==> config.mk <==
export PLATFORM = ihp-sg13g2
export DESIGN_NAME = bsg_dmc_ui_responder
export DESIGN_NICKNAME = d
export VERILOG_FILES = /design/src/rtl/bsg_dmc_ui_responder.sv
export SDC_FILE = /design/constraint.sdc
export NUM_CORES = 2
export LEC_CHECK = 0
export ABC_AREA = 0
export BUFFER_PORTS_ARGS = -buffer_cell sg13g2_buf_2
export CORE_MARGIN = 20
export CORE_UTILIZATION = 35
export DETAILED_ROUTE_END_ITERATION = 16
export SLEW_MARGIN = 20
export SYNTH_ARGS = -nofsm -noshare
export SYNTH_HDL_FRONTEND = slang
export SYNTH_SLANG_ARGS = --single-unit
==> constraint.sdc <==
create_clock -name clk_i -period 2.15 [get_ports clk_i]
set_clock_uncertainty 0.15 [all_clocks]
set_input_delay 0.1075 -clock clk_i [delete_from_list [all_inputs] [get_ports clk_i]]
set_output_delay 0.1075 -clock clk_i [all_outputs]
set_load 0.1 [all_outputs]
==> src/rtl/bsg_dmc_ui_responder.sv <==
// bsg_dmc_ui_responder
//   Behavioural stand-in for a MIG-style DRAM controller user interface.
//   Commands and write beats are queued independently and executed strictly
//   in command order against a small internal word memory. Read bursts come
//   back a fixed number of cycles after the read leaves the command queue.
//
// Ports
//   clk_i, reset_i          clock, synchronous active-high reset
//   app_addr_i/cmd_i/en_i   command address (words), opcode, valid
//   app_rdy_o               command ready
//   app_wdf_*_i             write beat valid/data/mask/end (mask 1 = keep byte)
//   app_wdf_rdy_o           write data ready
//   app_rd_data_*_o         read beat valid/data/end (no backpressure)
//   stall_i                 forces both ready outputs low
//   error_o                 sticky write-burst framing error
//   busy_o                  burst in progress or any queue non-empty
//
// Handshake: a command (resp. write beat) transfers on a rising edge where
// both app_en_i (app_wdf_wren_i) and app_rdy_o (app_wdf_rdy_o) are high.
// Ready depends only on reset_i, stall_i and the registered queue counts,
// never on the valid inputs. Read beats are pushed with no ready.
//
// The FSM state is held in state_q (type state_e) for checkers to bind to.

module bsg_dmc_ui_responder #(
  parameter int ui_addr_width_p  = 28,
  parameter int ui_data_width_p  = 32,
  parameter int ui_burst_len_p   = 4,
  parameter int mem_els_lg_p     = 6,
  parameter int cmd_fifo_depth_p = 4,
  parameter int wdf_fifo_depth_p = 8,
  parameter int read_latency_p   = 2
) (
  input  logic                         clk_i,
  input  logic                         reset_i,
  input  logic [ui_addr_width_p-1:0]   app_addr_i,
  input  logic [2:0]                   app_cmd_i,
  input  logic                         app_en_i,
  output logic                         app_rdy_o,
  input  logic                         app_wdf_wren_i,
  input  logic [ui_data_width_p-1:0]   app_wdf_data_i,
  input  logic [ui_data_width_p/8-1:0] app_wdf_mask_i,
  input  logic                         app_wdf_end_i,
  output logic                         app_wdf_rdy_o,
  output logic                         app_rd_data_valid_o,
  output logic [ui_data_width_p-1:0]   app_rd_data_o,
  output logic                         app_rd_data_end_o,
  input  logic                         stall_i,
  output logic                         error_o,
  output logic                         busy_o
);

  localparam int mask_w_lp   = ui_data_width_p / 8;
  localparam int mem_els_lp  = 1 << mem_els_lg_p;
  localparam int burst_lg_lp = $clog2(ui_burst_len_p);
  localparam int beat_w_lp   = (burst_lg_lp == 0) ? 1 : burst_lg_lp;
  localparam int cmd_ptr_w_lp = (cmd_fifo_depth_p > 1) ? $clog2(cmd_fifo_depth_p) : 1;
  localparam int wdf_ptr_w_lp = (wdf_fifo_depth_p > 1) ? $clog2(wdf_fifo_depth_p) : 1;
  localparam int cmd_cnt_w_lp = $clog2(cmd_fifo_depth_p + 1);
  localparam int wdf_cnt_w_lp = $clog2(wdf_fifo_depth_p + 1);
  localparam int lat_w_lp     = (read_latency_p > 1) ? $clog2(read_latency_p) : 1;
  localparam int lat_last_lp  = (read_latency_p == 0) ? 0 : read_latency_p - 1;
  localparam int cmd_entry_w_lp = 3 + mem_els_lg_p;
  localparam int wdf_entry_w_lp = ui_data_width_p + mask_w_lp + 1;

  localparam logic [2:0] cmd_write_lp = 3'b000;
  localparam logic [2:0] cmd_read_lp  = 3'b001;
  // Clears the in-burst offset so every burst starts on an aligned word.
  localparam logic [mem_els_lg_p-1:0] base_mask_lp = ~mem_els_lg_p'(ui_burst_len_p - 1);

  typedef enum logic [1:0] {IDLE, WRITE, READ_WAIT, READ} state_e;

  // Upper address bits are deliberately ignored.
  logic unused_addr;
  assign unused_addr = ^app_addr_i;

  // ---------------- command queue ----------------
  logic [cmd_entry_w_lp-1:0] cmd_mem_q [cmd_fifo_depth_p];
  logic [cmd_ptr_w_lp-1:0]   cmd_wptr_q, cmd_wptr_d, cmd_rptr_q, cmd_rptr_d;
  logic [cmd_cnt_w_lp-1:0]   cmd_cnt_q, cmd_cnt_d;
  logic                      cmd_enq, cmd_deq, cmd_empty, cmd_full;
  logic [cmd_entry_w_lp-1:0] cmd_head;
  logic [2:0]                head_op;
  logic [mem_els_lg_p-1:0]   head_addr, addr_base;

  assign cmd_full  = (cmd_cnt_q == cmd_cnt_w_lp'(cmd_fifo_depth_p));
  assign cmd_empty = (cmd_cnt_q == '0);
  assign app_rdy_o = ~reset_i & ~stall_i & ~cmd_full;
  assign cmd_enq   = app_en_i & app_rdy_o;
  assign addr_base = app_addr_i[mem_els_lg_p-1:0] & base_mask_lp;
  assign cmd_head  = cmd_mem_q[cmd_rptr_q];
  assign head_op   = cmd_head[cmd_entry_w_lp-1 -: 3];
  assign head_addr = cmd_head[mem_els_lg_p-1:0];

  // ---------------- write-data queue ----------------
  logic [wdf_entry_w_lp-1:0]  wdf_mem_q [wdf_fifo_depth_p];
  logic [wdf_ptr_w_lp-1:0]    wdf_wptr_q, wdf_wptr_d, wdf_rptr_q, wdf_rptr_d;
  logic [wdf_cnt_w_lp-1:0]    wdf_cnt_q, wdf_cnt_d;
  logic                       wdf_enq, wdf_deq, wdf_empty, wdf_full;
  logic [wdf_entry_w_lp-1:0]  wdf_head;
  logic [ui_data_width_p-1:0] wdf_head_data;
  logic [mask_w_lp-1:0]       wdf_head_mask;
  logic                       wdf_head_end;

  assign wdf_full      = (wdf_cnt_q == wdf_cnt_w_lp'(wdf_fifo_depth_p));
  assign wdf_empty     = (wdf_cnt_q == '0);
  assign app_wdf_rdy_o = ~reset_i & ~stall_i & ~wdf_full;
  assign wdf_enq       = app_wdf_wren_i & app_wdf_rdy_o;
  assign wdf_head      = wdf_mem_q[wdf_rptr_q];
  assign {wdf_head_data, wdf_head_mask, wdf_head_end} = wdf_head;

  always_comb begin
    cmd_wptr_d = cmd_wptr_q;
    cmd_rptr_d = cmd_rptr_q;
    cmd_cnt_d  = cmd_cnt_q;
    wdf_wptr_d = wdf_wptr_q;
    wdf_rptr_d = wdf_rptr_q;
    wdf_cnt_d  = wdf_cnt_q;
    if (cmd_enq)
      cmd_wptr_d = (cmd_wptr_q == cmd_ptr_w_lp'(cmd_fifo_depth_p - 1)) ? '0 : cmd_wptr_q + cmd_ptr_w_lp'(1);
    if (cmd_deq)
      cmd_rptr_d = (cmd_rptr_q == cmd_ptr_w_lp'(cmd_fifo_depth_p - 1)) ? '0 : cmd_rptr_q + cmd_ptr_w_lp'(1);
    if (cmd_enq & ~cmd_deq)      cmd_cnt_d = cmd_cnt_q + cmd_cnt_w_lp'(1);
    else if (~cmd_enq & cmd_deq) cmd_cnt_d = cmd_cnt_q - cmd_cnt_w_lp'(1);
    if (wdf_enq)
      wdf_wptr_d = (wdf_wptr_q == wdf_ptr_w_lp'(wdf_fifo_depth_p - 1)) ? '0 : wdf_wptr_q + wdf_ptr_w_lp'(1);
    if (wdf_deq)
      wdf_rptr_d = (wdf_rptr_q == wdf_ptr_w_lp'(wdf_fifo_depth_p - 1)) ? '0 : wdf_rptr_q + wdf_ptr_w_lp'(1);
    if (wdf_enq & ~wdf_deq)      wdf_cnt_d = wdf_cnt_q + wdf_cnt_w_lp'(1);
    else if (~wdf_enq & wdf_deq) wdf_cnt_d = wdf_cnt_q - wdf_cnt_w_lp'(1);
  end

  // ---------------- burst engine ----------------
  state_e                     state_q, state_d;
  logic [beat_w_lp-1:0]       beat_q, beat_d;
  logic [lat_w_lp-1:0]        lat_q, lat_d;
  logic [mem_els_lg_p-1:0]    base_q, base_d;
  logic                       error_q, error_d;
  logic                       rd_valid_q, rd_valid_d, rd_end_q, rd_end_d;
  logic [ui_data_width_p-1:0] rd_data_q, rd_data_d;
  logic [ui_data_width_p-1:0] mem_q [mem_els_lp];
  logic                       mem_we, last_beat;
  logic [mem_els_lg_p-1:0]    beat_addr;

  assign last_beat = (beat_q == beat_w_lp'(ui_burst_len_p - 1));
  assign beat_addr = base_q | mem_els_lg_p'(beat_q);

  always_comb begin
    state_d    = state_q;
    beat_d     = beat_q;
    lat_d      = lat_q;
    base_d     = base_q;
    error_d    = error_q;
    rd_valid_d = 1'b0;
    rd_end_d   = 1'b0;
    rd_data_d  = rd_data_q;
    cmd_deq    = 1'b0;
    wdf_deq    = 1'b0;
    mem_we     = 1'b0;
    case (state_q)
      IDLE: begin
        if (!cmd_empty) begin
          if (head_op == cmd_write_lp) begin
            // Start only once the whole burst is queued so WRITE never starves.
            if (wdf_cnt_q >= wdf_cnt_w_lp'(ui_burst_len_p)) begin
              cmd_deq = 1'b1;
              base_d  = head_addr;
              beat_d  = '0;
              state_d = WRITE;
            end
          end else if (head_op == cmd_read_lp) begin
            cmd_deq = 1'b1;
            base_d  = head_addr;
            beat_d  = '0;
            lat_d   = '0;
            state_d = (read_latency_p == 0) ? READ : READ_WAIT;
          end else begin
            cmd_deq = 1'b1;
          end
        end
      end
      WRITE: begin
        wdf_deq = 1'b1;
        mem_we  = 1'b1;
        if (wdf_head_end != last_beat) error_d = 1'b1;
        if (last_beat) state_d = IDLE;
        else           beat_d  = beat_q + beat_w_lp'(1);
      end
      READ_WAIT: begin
        if (lat_q == lat_w_lp'(lat_last_lp)) state_d = READ;
        else                                  lat_d   = lat_q + lat_w_lp'(1);
      end
      READ: begin
        rd_valid_d = 1'b1;
        rd_end_d   = last_beat;
        rd_data_d  = mem_q[beat_addr];
        if (last_beat) state_d = IDLE;
        else           beat_d  = beat_q + beat_w_lp'(1);
      end
      default: state_d = IDLE;
    endcase
  end

  always_ff @(posedge clk_i) begin
    if (reset_i) begin
      cmd_wptr_q <= '0;
      cmd_rptr_q <= '0;
      cmd_cnt_q  <= '0;
      wdf_wptr_q <= '0;
      wdf_rptr_q <= '0;
      wdf_cnt_q  <= '0;
      state_q    <= IDLE;
      beat_q     <= '0;
      lat_q      <= '0;
      base_q     <= '0;
      error_q    <= 1'b0;
      rd_valid_q <= 1'b0;
      rd_end_q   <= 1'b0;
      rd_data_q  <= '0;
    end else begin
      cmd_wptr_q <= cmd_wptr_d;
      cmd_rptr_q <= cmd_rptr_d;
      cmd_cnt_q  <= cmd_cnt_d;
      wdf_wptr_q <= wdf_wptr_d;
      wdf_rptr_q <= wdf_rptr_d;
      wdf_cnt_q  <= wdf_cnt_d;
      state_q    <= state_d;
      beat_q     <= beat_d;
      lat_q      <= lat_d;
      base_q     <= base_d;
      error_q    <= error_d;
      rd_valid_q <= rd_valid_d;
      rd_end_q   <= rd_end_d;
      rd_data_q  <= rd_data_d;
    end
  end

  // Queue storage and the word memory carry no reset; validity is tracked
  // by the counters, and memory contents survive reset.
  always_ff @(posedge clk_i) begin
    if (cmd_enq) cmd_mem_q[cmd_wptr_q] <= {app_cmd_i, addr_base};
    if (wdf_enq) wdf_mem_q[wdf_wptr_q] <= {app_wdf_data_i, app_wdf_mask_i, app_wdf_end_i};
    if (mem_we) begin
      for (int b = 0; b < mask_w_lp; b++) begin
        if (!wdf_head_mask[b]) mem_q[beat_addr][b*8 +: 8] <= wdf_head_data[b*8 +: 8];
      end
    end
  end

  assign app_rd_data_valid_o = rd_valid_q;
  assign app_rd_data_o       = rd_data_q;
  assign app_rd_data_end_o   = rd_end_q;
  assign error_o             = error_q;
  assign busy_o              = (state_q != IDLE) | ~cmd_empty | ~wdf_empty;

endmodule

==> flow_summary.json <==
{
  "status": "complete, but fails checks",
  "violations": "fanout limit",
  "die_area_um2": 707000,
  "p_leak_uw": 25.6,
  "critical_path.n_buffers_inverters": 5,
  "crit_arrival_ns": 2.32,
  "grt_setup_unrepaired": "true",
  "drv_fanout": 1,
  "combinationalPowerShare_pct": 10.1,
  "power_report.internal_total_uw": 95000,
  "synth_flop_cell": "sg13g2_dfrbpq_1",
  "nFillCells": 37600,
  "synthDistinctLibCells": 38,
  "netlist_area_um2": 224000,
  "cap_viol_max_count": 0,
  "area_growth_pct": 14.6,
  "die_w_um": 841,
  "ys_top_cells_by_area": "sg13g2_dfrbpq_1 (53%), sg13g2_a21oi_1 (8.3%), sg13g2_nor2_1 (6.6%)",
  "setup_violations": 0,
  "port_buffers": 86,
  "ioPinCount": 111,
  "hold_viol_final": 0,
  "track_usage_pct": 8.80,
  "overflow": 0,
  "ys_seq_elements": 2438,
  "power.sequential.fraction_pct": 54.5,
  "slowest_delay_ns": 0.26,
  "layout-drive-gt1-share_pct": 14.8,
  "finalWeightedCongestion": 0.482,
  "floorplan.initialDensity_pct": 35.2,
  "pin_count_of_the_biggest_net_entering_global_routing": 17,
  "vdd_drop_max_v": 0.0158,
  "tritoncts": "built",
  "hp-class": "flop to flop",
  "detail_route.iter0.violations": 4975,
  "detail_route.drc_violations": 0,
  "wl_metal4_mm": 19.5,
  "clockRootBuffer": "sg13g2_buf_16",
  "crit_fanout": 8,
  "min_period_over_period_pct": 99.9,
  "power_frac_clock_pct": 35.5,
  "number_of_global_route_vias_before_repair": 88100,
  "initial_antenna_violation_count": 4,
  "worstSetupEndpointType": "flop",
  "global_route_wire_length_before_repair_mm": 716,
  "synthesis.area_per_instance_um2": 21.4,
  "crit_path_frequent_cell": "sg13g2_buf_8",
  "post-route-min-period_ns": 2.15,
  "critPathRequiredTime_ns": 2.32,
  "netSwitchingPower_uw": 21600,
  "metal3_length_mm": 233,
  "core_area_um2": 638000,
  "cp-start-kind": "flop",
  "worst-setup-path-type": "flop to flop",
  "ctsHtreeMaxLevel": 6,
  "netlist.area_leader.share_pct": 53.2,
  "timing.critical_path.slowest_stage_cell": "sg13g2_nor2b_1",
  "layout_commonest_cell": "sg13g2_tiehi",
  "power_switching_share_pct": 18.5,
  "rows": 211,
  "maxClockFrequency_ghz": 0.466,
  "tightest_slew_ns": 0.484,
  "clock_slew_at_the_register_clock_pins_of_the_worst_setup_and_hold_paths_ns": 0.03,
  "power.density_nw_per_um2": 454,
  "finalWirelength_mm": 501,
  "vertical_extent_of_the_die_um": 841,
  "worstPathCellList": "buf_8, buf_8, nor2b_1, buf_8, buf_8, buf_2, a221oi_1, a221oi_1, a21oi_1, o21ai_1, nor4_1, a221oi_1",
  "cell_family_with_most_cp_delay": "buffers and inverters",
  "preCtsSetupSlack_ns": -0.101,
  "tritoncts.num_buffers": 386,
  "post-route-util_pct": 40.3,
  "post_drt_via_cell_ratio": 6.11,
  "power_uw": 117000,
  "firstDrtPassIters": 5,
  "taps": 0,
  "yosys_warnings": 1,
  "layout.cells.most_common_list": "sg13g2_tiehi (2438), sg13g2_dfrbpq_1 (2436), sg13g2_nor2_1 (2055), sg13g2_a21oi_1 (2042), sg13g2_buf_1 (941)",
  "final_net_count": 14300,
  "timing.final.ws_setup_ns": 0.00219,
  "final-max-slew-violation-count": 0,
  "insertion_delay_ns": 0.47,
  "detail_route.wl_per_cell_um": 35.3,
  "route.layer.metal2.wl_mm": 248,
  "yosys.area.top_type": "sg13g2_dfrbpq_1",
  "worst_slew_margin_rel_pct": 80.7,
  "clock-sinks": 2438,
  "syn_inst": 10500,
  "vias_after_detailed_routing": 86800,
  "clock_path_buffers": 4,
  "detailed_place_hpwl_mm": 387,
  "ys_seq_area_share_pct": 53.2,
  "final_antenna_net_count": 0
}
-- routing by layer --
metal	part of all wire (%)	GRT usage (%)
Metal5	0.15	0.0156
Metal4	3.9	0.329
Metal3	46	15.1
Metal2	50	20.2
-- worst paths after layout --
kind                            startpoint                end  slack [ns]  cells past startpoint
worst max-delay path             base_q[2]  app_rd_data_o[27]       0.002                     12
worst max register to register   base_q[2]  app_rd_data_o[27]       0.002                     12
worst min register to register     error_o            error_o        0.13                      2
worst min-delay path               error_o            error_o        0.13                      2
-- power by group through the flow --
| stage | Combinational (µW) | Sequential, µW | Clock (µW) |
|---|---|---|---|
| detailed placement | 11400 | 64000 | 0 |
| global route | 12600 | 63600 | 43100 |
| floorplan | 7150 | 63800 | 0 |
| global placement | 11400 | 64000 | 0 |
| finish | 11800 | 63500 | 41400 |
| CTS | 11600 | 63500 | 41400 |
-- worst reg2reg max path, delay by kind of cell, from the launching register on --
kind,cells,stage delay (ns)
simple gates,2,0.38
buf+inv,5,0.67
flops,1,0.19
compound gates,5,0.62
-- synth_stat cells (10+ instances only) --
master,number
sg13g2_mux4_1,302
sg13g2_and2_1,57
sg13g2_nor3_1,18
sg13g2_o21ai_1,186
sg13g2_a21oi_1,2046
sg13g2_buf_1,69
sg13g2_nor3_2,143
sg13g2_dfrbpq_1,2438
sg13g2_buf_8,602
sg13g2_nor2_1,2055
sg13g2_a22oi_1,304
sg13g2_buf_16,194
sg13g2_buf_4,265
sg13g2_nor2b_2,12
sg13g2_nand3_1,42
sg13g2_a21oi_2,199
sg13g2_xnor2_1,10
sg13g2_nor2_2,219
sg13g2_buf_2,108
sg13g2_a21o_1,20
sg13g2_a221oi_1,191
sg13g2_nor4_1,10
sg13g2_nor2b_1,48
sg13g2_nand2_1,118
sg13g2_nand2b_1,49
sg13g2_nand4_1,18
sg13g2_inv_1,39
sg13g2_nand2_2,14
sg13g2_mux2_1,645
-- through the flow --
step           area [µm²]  instances  hold WS [ns]  setup TNS, ns
6_report           257000      14200         0.134              0
5_1_grt            257000      14200       0.00649         -0.464
4_1_cts            256000      14100       0.00451              0
3_5_place_dp       236000      13600         0.127         -0.179
3_3_place_gp       236000      13600         0.132         -0.119
2_1_floorplan      242000      12900         0.129              0
-- logic make-up after synthesis --
family	Yosys count	synth area share, %
XOR/XNOR	17	0.110
AND/OR/NAND/NOR	2833	10.4
buffers and inverters	1279	12.7
flip-flops	2438	53.2
other	1	0.00324
AO/OA/AOI/OAI	2946	13.1
multiplexers	947	10.3
-- flip-flops by register name (all words and copies together) (netlist names), 3 cells and up, named ones only --
signal	flops
wdf_mem_q	296
wdf_wptr_q	3
base_q	4
mem_q	2048
app_rd_data_o	32
wdf_cnt_q	4
cmd_cnt_q	3
wdf_rptr_q	3
cmd_mem_q	28
-- timing repair --
action / CTS / global route
setup buffers: 0 / 52
endpoints found under the hold margin: 354 / 104
endpoints found under the setup margin: 6 / 331
cloned: 0 / 0
gates resized for setup: 7 / 99
hold buffers: 90 / 15
pin swaps: 3 / 49
-- layout make-up --
| type | count | area, µm² | area share, % |
|---|---|---|---|
| antenna | 1 | 5.44 | 0.00212 |
| clock buffer | 401 | 18200 | 7.07 |
| clock inverter | 1 | 7.26 | 0.00282 |
| inverter | 41 | 227 | 0.0882 |
| multi-input combinational | 6743 | 76400 | 29.7 |
| sequential | 2438 | 119000 | 46.4 |
| tie | 2438 | 17700 | 6.88 |
| timing repair buffer | 2137 | 25200 | 9.79 |
Power figures use the tool's default switching activity.
